**src/rtl/counter_ctrl_pkg.sv**
```systemverilog
// Shared types for the counter_ctrl sequencer: command opcodes and FSM states.
package counter_ctrl_pkg;

  localparam int unsigned CMD_W = 2;

  typedef enum logic [CMD_W-1:0] {
    CMD_START  = 2'd0,
    CMD_PAUSE  = 2'd1,
    CMD_RESUME = 2'd2,
    CMD_ABORT  = 2'd3
  } cmd_e;

  typedef enum logic [1:0] {
    ST_IDLE  = 2'd0,
    ST_RUN   = 2'd1,
    ST_PAUSE = 2'd2,
    ST_DONE  = 2'd3
  } state_e;

endpackage : counter_ctrl_pkg

```
**src/rtl/counter_ctrl_prescaler.sv**
```systemverilog
// Tick divider: emits one tick every (i_div+1) enabled cycles; count is held while disabled.
// Only instantiated when COUNTER_CTRL_PRESCALE_EN is defined.
module counter_ctrl_prescaler
  import counter_ctrl_pkg::*;
#(
  parameter int unsigned PRESCALE_W = 8
) (
  input  logic                  i_clk,
  input  logic                  i_rst_n,
  input  logic                  i_clear,
  input  logic                  i_en,
  input  logic [PRESCALE_W-1:0] i_div,
  output logic                  o_tick
);

  logic [PRESCALE_W-1:0] cnt_q;

  assign o_tick = i_en && (cnt_q == i_div);

  // Divider count: cleared on restart, wraps to 0 on each tick.
  always_ff @(posedge i_clk) begin
    if (!i_rst_n) begin
      cnt_q <= '0;
    end else if (i_clear) begin
      cnt_q <= '0;
    end else if (i_en) begin
      cnt_q <= o_tick ? '0 : cnt_q + PRESCALE_W'(1);
    end
  end

endmodule : counter_ctrl_prescaler

```
**src/rtl/counter_ctrl.sv**
```systemverilog
// Command-driven sequencer for an up-counter with programmable compare-match,
// one-shot or auto-reload. Optional tick prescaler enabled by COUNTER_CTRL_PRESCALE_EN.
module counter_ctrl
  import counter_ctrl_pkg::*;
#(
  parameter int unsigned WIDTH      = 32,
  parameter int unsigned PRESCALE_W = 8
) (
  input  logic                  i_clk,
  input  logic                  i_rst_n,
  input  logic                  i_cmd_valid,
  output logic                  o_cmd_ready,
  input  logic [CMD_W-1:0]      i_cmd_op,
  input  logic [WIDTH-1:0]      i_cmd_limit,
  input  logic                  i_cmd_reload,
  input  logic [PRESCALE_W-1:0] i_prescale,
  output logic [WIDTH-1:0]      o_count,
  output logic                  o_running,
  output logic                  o_done,
  output logic                  o_match,
  output logic                  o_cmd_err
);

  state_e            state_q, state_d;
  logic [WIDTH-1:0]  count_q, count_d;
  logic [WIDTH-1:0]  limit_q, limit_d;
  logic              reload_q, reload_d;
  logic              ready_q;
  logic              running_q, running_d;
  logic              done_q, done_d;
  logic              match_q, match_d;
  logic              err_q, err_d;

  logic              acc_c;
  cmd_e              op_c;
  logic              start_c;
  logic              abort_c;
  logic              tick_c;
  logic              match_ev_c;
  logic              err_ev_c;

  assign acc_c   = i_cmd_valid && ready_q;
  assign op_c    = cmd_e'(i_cmd_op);
  assign start_c = acc_c && (op_c == CMD_START);
  assign abort_c = acc_c && (op_c == CMD_ABORT);

`ifdef COUNTER_CTRL_PRESCALE_EN
  logic [PRESCALE_W-1:0] prescale_q;

  // Divisor is latched with the START that launches the run.
  always_ff @(posedge i_clk) begin
    if (!i_rst_n) begin
      prescale_q <= '0;
    end else if (start_c) begin
      prescale_q <= i_prescale;
    end
  end

  counter_ctrl_prescaler #(
    .PRESCALE_W (PRESCALE_W)
  ) u_prescaler (
    .i_clk   (i_clk),
    .i_rst_n (i_rst_n),
    .i_clear (start_c || abort_c),
    .i_en    (state_q == ST_RUN),
    .i_div   (prescale_q),
    .o_tick  (tick_c)
  );
`else
  logic unused_prescale;
  assign unused_prescale = ^i_prescale;
  assign tick_c          = (state_q == ST_RUN);
`endif

  // State and datapath registers.
  always_ff @(posedge i_clk) begin
    if (!i_rst_n) begin
      state_q  <= ST_IDLE;
      count_q  <= '0;
      limit_q  <= '0;
      reload_q <= 1'b0;
    end else begin
      state_q  <= state_d;
      count_q  <= count_d;
      limit_q  <= limit_d;
      reload_q <= reload_d;
    end
  end

  // Next state: START/ABORT override a coincident tick; PAUSE lets the tick land first.
  always_comb begin
    state_d    = state_q;
    count_d    = count_q;
    limit_d    = limit_q;
    reload_d   = reload_q;
    match_ev_c = 1'b0;
    err_ev_c   = 1'b0;
    if (start_c) begin
      state_d  = ST_RUN;
      count_d  = '0;
      limit_d  = i_cmd_limit;
      reload_d = i_cmd_reload;
    end else if (abort_c) begin
      state_d = ST_IDLE;
      count_d = '0;
    end else begin
      if (tick_c) begin
        if (count_q == limit_q) begin
          match_ev_c = 1'b1;
          if (reload_q) begin
            count_d = '0;
          end else begin
            state_d = ST_DONE;
          end
        end else begin
          count_d = count_q + WIDTH'(1);
        end
      end
      if (acc_c && (op_c == CMD_PAUSE)) begin
        if (state_q != ST_RUN) begin
          err_ev_c = 1'b1;
        end else if (state_d == ST_RUN) begin
          state_d = ST_PAUSE;
        end
      end
      if (acc_c && (op_c == CMD_RESUME)) begin
        if (state_q == ST_PAUSE) begin
          state_d = ST_RUN;
        end else begin
          err_ev_c = 1'b1;
        end
      end
    end
  end

  // Output decode from the upcoming state and this cycle's events.
  always_comb begin
    running_d = (state_d == ST_RUN);
    done_d    = (state_d == ST_DONE);
    match_d   = match_ev_c;
    err_d     = err_ev_c;
  end

  // Output registers; ready rises on the first edge out of reset.
  always_ff @(posedge i_clk) begin
    if (!i_rst_n) begin
      ready_q   <= 1'b0;
      running_q <= 1'b0;
      done_q    <= 1'b0;
      match_q   <= 1'b0;
      err_q     <= 1'b0;
    end else begin
      ready_q   <= 1'b1;
      running_q <= running_d;
      done_q    <= done_d;
      match_q   <= match_d;
      err_q     <= err_d;
    end
  end

  assign o_cmd_ready = ready_q;
  assign o_count     = count_q;
  assign o_running   = running_q;
  assign o_done      = done_q;
  assign o_match     = match_q;
  assign o_cmd_err   = err_q;

endmodule : counter_ctrl

```
**config.mk**
```make
export PLATFORM = asap7
export DESIGN_NAME = counter_ctrl
export DESIGN_NICKNAME = d
export VERILOG_FILES = /design/src/rtl/counter_ctrl_pkg.sv /design/src/rtl/counter_ctrl_prescaler.sv /design/src/rtl/counter_ctrl.sv
export SDC_FILE = /design/constraint.sdc
export NUM_CORES = 1
export LEC_CHECK = 0
export BUFFER_PORTS_ARGS = -buffer_cell BUFx4_ASAP7_75t_R
export CAP_MARGIN = 10
export CORE_MARGIN = 2
export CORE_UTILIZATION = 40
export CORNER = BC
export DETAILED_ROUTE_END_ITERATION = 12
export GPL_TIMING_DRIVEN = 0
export HOLD_SLACK_MARGIN = 8.0
export PLACE_DENSITY = 0.61
export SETUP_SLACK_MARGIN = 50.0
export SLEW_MARGIN = 20
export SYNTH_ARGS = -nofsm -noshare
export SYNTH_HDL_FRONTEND = slang
export SYNTH_HIERARCHICAL = 1
export SYNTH_MINIMUM_KEEP_SIZE = 0
export SYNTH_SLANG_ARGS = --single-unit
```
**constraint.sdc**
```tcl
# times in ps, capacitances in fF
create_clock -name i_clk -period 317 [get_ports i_clk]
set_input_delay 15.85 -clock i_clk [delete_from_list [all_inputs] [get_ports i_clk]]
set_output_delay 15.85 -clock i_clk [all_outputs]
set_load 2 [all_outputs]
```
==> run summary, run 1 <==
The final-report hold violation count was 0. The final design instance area without fill was 69.5 sq um; the placer congestion estimate was 0.556. The relative contribution of the clock network to total power was 35.6%; the clock sink count was 72.

The clock-pin transition on the worst setup and hold timing paths is 17 ps. Dividing total power by cell area gives a power density of 10300 nW/um^2. Cell class contributing the biggest share of worst-path delay: simple AND/OR/NAND/NOR gates. The tools report the critical path arrival as 312 ps. The detailed-route wire length per cell came out at 1.97 um. DFFHQNx1_ASAP7_75t_R takes more of the synthesized area than any other cell. Fill cells in the final layout number 704.

The tree is rooted in a BUFx4_ASAP7_75t_R. The buffering stage count on the worst path with inverters included was 0. STA classifies the critical path endpoint as a register.

The leakage power is 47.2 nW, and the H-tree depth is 3. The tools report the relative max-transition margin as 85.7%. The start-to-end type of the worst setup path is reg -> reg. The Yosys step of the flow raised 32 warnings. The first global-routing pass estimated 1920 um of wire.

Combinational logic burns 14.7% of the power. The capture instance of the worst register-to-register path is o_count[28]. The number of diodes added for antenna fixing was 0; the half-perimeter wire length of the detailed placement result was 919 um. The layout cell share with drive strength beyond 1 is 57.3%, and the max-cap violation count is 0. The synthesized netlist contains 31 unique library cells.

The die covers 235 sq um. The tools report the cell count after placement as 529. The run gives 0 as the final count of pins violating max slew. Yosys attributes the largest share of cell area to DFFHQNx1_ASAP7_75t_R 41%, OA211x2_ASAP7_75t_R 12%, XNOR2x2_ASAP7_75t_R 11%. After global routing the overflow that remains totals 0.

Counting flops and latches in the post-synthesis netlist gives 72. STA classifies the critical path startpoint as a register. The area growth from synthesis to layout came out at 35.5%.

TritonCTS built the clock tree. The tools report the setup TNS as 0 ps. The required time of the critical path came out at 363 ps. The internal power summed over all cells was 0.549 mW; the post-detailed-placement cell area was 61.2 sq um. The tools report the pin count of the biggest net entering global routing as 12. The most critical setup path has its startpoint at o_count[3]. During I/O placement, the number of pins put on the boundary was 83. For the final database, setup skew stands at 3.36 ps. Setup repair after global routing could not meet its margin everywhere.

The floorplan step defined a core boundary enclosing 124 sq um. The cell that appears most often on the critical path is OR5x1_ASAP7_75t_R. Across all register-to-register paths, the minimum setup slack is 51 ps.

The global-route total usage across every layer is 6.49%, and the initial DRC count is 119. The worst register-to-register path has a depth of 7. The critical path runs through a total of 7 cells.

Of the available clock period, the critical path in the final layout requires 83.9%. The run finished with clean final reports. The first detailed-routing pass ran for 3 iterations. In this design, the stage delay of the slowest critical-path cell is 45 ps. The fraction of power spent switching nets came out at 23.5%. The critical path goes through OR5x1 > OR4x2 > OR5x1 > OR3x1 > OR5x1 > XNOR2x1 > AND2x4. Overall power consumption: 0.718 mW. For the count of standard-cell rows, the log shows 41.

Area share of the largest cell type after synthesis: 40.9%. For this configuration, the core starts out at a cell density of 41.3%. Horizontal extent of the die: 15.3 um.

In this run the worst path has a maximum fanout of 6. The smallest clock period supported by the final layout is computed as 266 ps. Based on the critical path, the design can be clocked at up to 3760 MHz. The tools report the layout net count as 589. After detailed routing, the number of remaining DRC violations is 0.

The synthesized area is 51.3 sq um. For this run, the register share of the synthesized area comes to 40.9%. VDD sags by at most 0.00483 V. For the pin with the worst max-slew slack, the measured transition is 45.8 ps.

The tools report the post-layout instance count excluding filler cells as 630. Setup violations remaining at the end of the flow were counted as 0. Synthesis produced a netlist whose cell count is 373. The share of the core filled with cells in the final layout is 55.9%. Counting the buffers created by CTS gives 9. The run gives 2 as the maximum clock path buffer count.

For the worst-skew pair, the clock arrives at the later sink with an insertion delay of 47 ps. The worst register-to-register path begins at o_count[3]. The count of nets left with antenna violations once routing finished came out at 0. Wires add up to 1240 um. The fraction of power consumed by sequential logic was 49.7%; the mean number of vias per cell was 6.31. Following the worst setup path forward leads to its endpoint at o_count[28]. The chip height was 15.3 um.

The number of buffer cells added on primary ports came out at 74. The cell with the biggest individual delay on the critical path was DFFHQNx2_ASAP7_75t_R. The run gives 419 as the total nets after synthesis. The run gives 3895 as the via count of the first global-routing pass. The total number of vias came out at 3976. For this design the total switching power over the nets is 0.169 mW.

The worst hold path belongs to the class in -> reg. The per-instance average area after synthesis works out to 0.138 sq um.
power groups by stage:
| stage | Sequential, mW | Clock, mW | Combinational (mW) |
|---|---|---|---|
| global placement | 0.369 | 0 | 0.0824 |
| floorplan | 0.369 | 0 | 0.0561 |
| finish | 0.357 | 0.256 | 0.105 |
| global route | 0.357 | 0.269 | 0.110 |
| CTS | 0.357 | 0.259 | 0.104 |
| detailed placement | 0.369 | 0 | 0.0824 |
cell families (layout without fill, tap and decap cells):
family,Yosys count,after routing,synth area share [%]
AND/OR/NAND/NOR,107,107,20.1
AO/OA/AOI/OAI,92,92,20.8
flip-flops,72,72,40.9
buffers and inverters,66,241,6.91
XOR/XNOR,36,36,11.3
worst min-delay path by stage:
stage / start / depth (start not counted) / slack [ps] / to
after floorplan: i_rst_n / 0 / 7 / o_cmd_ready
after global placement: i_rst_n / 1 / 23 / o_cmd_ready
after detailed placement: i_rst_n / 1 / 23 / o_cmd_ready
after CTS: i_cmd_limit[12] / 4 / 15 / limit_q[12]
after global routing: i_cmd_limit[9] / 4 / 14 / limit_q[9]
final: i_cmd_limit[19] / 4 / 16 / limit_q[19]
through the flow:
stage / setup slack, ps / hold slack [ps]
detailed placement: 30.9 / 23.4
global route: 44.1 / 13.6
floorplan: 44.5 / 6.65
global placement: 30.7 / 23.3
CTS: 46.4 / 15.0
finish: 51.0 / 16.3
sequential cells by signal, indices dropped and copies added, names as in the netlist:
register and count:
o_count 32, o_cmd_ready 1, state_q 2, o_cmd_err 1, o_running 1, o_done 1, limit_q 32, o_match 1
reload_q 1
metal layers:
metal | up-vias | wire length, um | GRT usage (%)
M5 | 0 | 71 | 2.99
M6 | 0 | 0 | 0
M2 | 2097 | 495 | 13.9
M4 | 61 | 85 | 2.18
M3 | 201 | 586 | 12.7
M1 | 1617 | - | -
M7 | - | 0 | 0
synthesized netlist by cell type (all sizes together):
| cell | n |
|---|---|
| AOI21 | 7 |
| OR3 | 18 |
| OR5 | 4 |
| AOI211 | 1 |
| OR4 | 5 |
| XNOR2 | 36 |
| OA211 | 52 |
| AO21 | 4 |
| OAI21 | 22 |
| NOR2 | 5 |
| AND2 | 7 |
| INV | 45 |
| AND3 | 9 |
| DFFHQN | 72 |
| OR2 | 9 |
| AND5 | 5 |
| OA21 | 4 |
| BUF | 21 |
| NOR3 | 1 |
| AO32 | 1 |
| AND4 | 6 |
| NAND2 | 38 |
| AOI22 | 1 |
area by class of cell:
cell class | count | area, sq um | share of cell area (%)
Multi-Input combinational cell | 235 | 26.8 | 38.5
Timing Repair Buffer | 159 | 13.9 | 20.1
Clock inverter | 1 | 0.0729 | 0.105
Clock buffer | 15 | 1.76 | 2.54
Buffer | 21 | 1.57 | 2.27
Tap cell | 82 | 2.39 | 3.44
Inverter | 45 | 1.97 | 2.83
Sequential cell | 72 | 21.1 | 30.3
timing repair:
action / 4_1_cts / 5_1_grt
hold endpoints to repair: 37 / 0
hold buffers: 72 / 0
pin swaps: 2 / 3
gates resized for setup: 4 / 0
setup buffers: 6 / 7
setup endpoints to repair: 15 / 8
cells in the final DEF (no fill, tap or decap), drive strengths merged:
cell	count
AND3	9
DFFHQN	72
AND2	7
OA211	52
OR5	4
NAND2	38
OA21	4
AND5	5
AO32	1
OR4	5
AND4	6
AO21	4
INV	46
XNOR2	36
AOI21	7
NOR3	1
BUF	195
NOR2	5
OR3	18
AOI22	1
OAI21	22
OR2	9
AOI211	1
worst min-delay path, delay by kind of cell:
| family | cells | cell delay [ps] |
|---|---|---|
| buffers and inverters | 3 | 40 |
| AOI/OAI and AO/OA | 1 | 21 |
Note: power is estimated with default switching activity, not from simulation.
==> run 2, diff against run 1 <==
Settings changed: PLACE_DENSITY 0.61 to 0.63.
Clock period 317 ps to 240 ps, I/O delays scaled along.
==> run 2 against run 1 <==
Compared with the run above: the flow now finishes with violations (negative setup slack); clock skew shrank 0.66 ps; combinational power grew 44%; non-clock buffer count grew 17; worst setup slack lost 72 ps; critical path type unchanged; utilization grew 2.0 points; largest power group unchanged; critical path depth grew 1; global-route usage grew 0.13 points; sequential share of layout area shrank 1.0 points; routed wire length grew 1.2%; register-to-register slack lost 72 ps.
==> run summary, run 2 (same netlist as run 1, synthesis figures left out) <==
The run finished, with violations left. The tools report the fraction of power consumed by sequential logic as 50.4% (+0.7 points). The tools report the portion of total power attributed to combinational logic as 16.1% (+1.4 points). The tools report the final global-route overflow total as 0 (unchanged). The checks that failed: negative setup slack.

The pin count of the biggest net entering global routing is 12 (unchanged), and the depth of the worst register-to-register path is 8 (+1). The area of the placeable core was 124 sq um (unchanged); the chip height was 15.3 um (unchanged). Detailed-route wire length per cell: 1.94 um (-1.1%).

TritonCTS built the clock tree. The library cells used most frequently in the layout, excluding fill and tap cells, are 88 x BUFx2_ASAP7_75t_R, 83 x BUFx4_ASAP7_75t_R, 66 x DFFHQNx1_ASAP7_75t_R. The fraction of power spent switching nets was 23.2% (-0.29 points); the clock latency on the worst-skew pair was 47 ps (about the same). The count of standard-cell rows was 41 (unchanged); the worst path setup slack after routing was -20.8 ps (-71.8 ps).

The initial core utilization is 41.3% (unchanged), and the clock sink count is 72 (unchanged). The via count of the first global-routing pass came out at 3925 (+0.77%). For the final count of pins violating max slew, the log shows 0 (unchanged). In this run the most critical hold path is launched from i_cmd_limit[2].

The worst setup path is captured at a register. The die outline area was 235 sq um (unchanged). The detailed-router iteration count before antenna repair was 3 (unchanged). The mean number of vias per cell was 6.36 (+0.77%); the layout net count was 606 (+2.9%). The area growth from synthesis to layout works out to 40.4%. In this run the worst setup path begins at o_count[2].

For the minimum hold slack, the log shows 13.2 ps (-3.12 ps). The number of diodes added for antenna fixing was 0 (unchanged); the total number of vias was 4102 (+3.2%). Final-report hold violation count: 0 (unchanged). The highest fanout seen on the critical path was 5 (-1); the post-layout instance count excluding filler cells was 645 (+2.4%).

The maximum clock path buffer count was 2 (unchanged). The critical path arrival came out at 300 ps (-12 ps). The worst ir drop on vdd came out at 0.00537 V (+11%).

The final critical-path share of the clock period is 109% (+25 points), and the detailed-route wire length is 1250 um (+1.2%). The tools report the count of boundary I/O pins as 83 (unchanged). Cell area power density: 13000 nW/um^2 (+26%). The tools report the half-perimeter wire length of the detailed placement result as 906 um (-1.5%). The run gives 2.70 ps (-0.661 ps) as the maximum clock skew at final layout. Leaving out fill and tap cells, the most frequent cell in the layout is BUFx2_ASAP7_75t_R.

For the required time of the critical path, the log shows 279 ps (-84 ps). The tools report the register-to-register setup slack as -21 ps (-72 ps). The clock-pin transition on the worst setup and hold timing paths was 16 ps (about the same); the H-tree depth was 3 (unchanged).

The maximum clock rate was 3830 MHz (+2.0%). The type of the tightest min-delay check was in -> reg. The start-to-end type of the worst setup path was reg -> reg. Setup repair after global routing could not meet its margin everywhere.

The global-route total usage across every layer is 6.62% (+0.13 points). The endpoint identified for the worst register-to-register timing path is o_count[29]. The max-cap violation count was 0 (unchanged); the final critical delay including setup and external delays was 261 ps (-5.20 ps). The number of buffer cells added on primary ports is 74 (unchanged). The startpoint of the worst register-to-register path is o_count[2]. The count of unresolved DRC violations after routing was 0 (unchanged). Following the worst setup path forward leads to its endpoint at o_count[29].

The initial DRC count was 101 (-15%). The tools report the first-pass GRT wire length as 1970 um (+2.6%). The placer congestion estimate came out at 0.570 (+2.5%).

The tree is rooted in a BUFx4_ASAP7_75t_R. The leakage power is 52.0 nW (+10%), and the setup TNS is -437 ps (-437 ps). The transition time of the tightest slew-check pin was 45.3 ps (-0.523 ps); the internal power summed over all cells was 0.718 mW (+31%). The horizontal extent of the die is 15.3 um (unchanged). The layout cell share with drive strength beyond 1 was 59.3% (+2.0 points); the cell count after placement was 529 (unchanged).

The critical path startpoint category was a register. The logs give 85.8% (+0.16 points) for the relative max-transition margin and 9 (unchanged) for the number of buffers added by the clock tree synthesis step. The final setup violation count was 34 (+34); the number of antenna-violating nets in the routed design was 0 (unchanged).

The run gives 33.5% (-2.1 points) as the relative contribution of the clock network to total power. The switching power was 0.217 mW (+29%).
## run 2: power groups by stage
stage	clock network, mW	logic (mW)	registers, mW
floorplan	0	0.0754	0.487
global route	0.329	0.157	0.471
finish	0.313	0.151	0.471
detailed placement	0	0.110	0.488
global placement	0	0.109	0.488
CTS	0.316	0.150	0.471
## run 2: how the worst min path moves through the flow
| stage | endpoint | slack, ps | cells after the start |
|---|---|---|---|
| 3_5_place_dp | o_cmd_ready | 20 | 1 |
| 5_1_grt | limit_q[11] | 11 | 4 |
| 4_1_cts | limit_q[29] | 12 | 4 |
| 3_3_place_gp | o_cmd_ready | 20 | 1 |
| 6_report | limit_q[2] | 13 | 4 |
| 2_1_floorplan | o_cmd_ready | 3 | 0 |
## run 2: cell type report
| cell class | count | area [sq um] |
|---|---|---|
| well taps | 82 | 2.39 |
| clock buffers | 14 | 1.60 |
| fillers | 686 | 52.3 |
| repair buffers | 176 | 16.0 |
| multi-input cells | 235 | 27.0 |
| inverters | 45 | 1.97 |
| flip-flops and latches | 72 | 21.1 |
| plain buffers | 21 | 2.01 |
## run 2: worst max-delay path: stages (launching register included)
cell and delay [ps]:
DFFHQNx2_ASAP7_75t_R 45, OR5x1_ASAP7_75t_R 36, OR4x2_ASAP7_75t_R 39, OR5x1_ASAP7_75t_R 37, OR3x2_ASAP7_75t_R 30, BUFx6f_ASAP7_75t_R 15, NOR3x2_ASAP7_75t_R 13, XNOR2x2_ASAP7_75t_R 23
AND2x2_ASAP7_75t_R 14
## run 2: repair_timing
item	4_1_cts	5_1_grt
hold buffers	72	0
hold endpoints to repair	37	0
gates cloned	3	0
setup buffers	24	3
setup endpoints to repair	37	37
resized for setup	23	3
pin swaps	18	9
## run 2: routing by layer
metal	routed length [um]	global-route usage (%)	part of all wire [%]
M7	0	0	0
M6	0	0	0
M5	53	2.50	4.2
M4	101	2.23	8.1
M3	579	12.9	46
M2	518	14.7	41
## run 2: per-stage QoR
step,setup slack (ps),power [mW],utilization [%],cell area [sq um]
floorplan,-32.1,0.562,-,51.6
global placement,-46.3,0.597,49.5,61.6
detailed placement,-46.0,0.597,49.5,61.6
CTS,-24.2,0.937,57.5,71.5
global route,-24.9,0.958,57.9,72.0
finish,-20.8,0.935,57.9,72.0
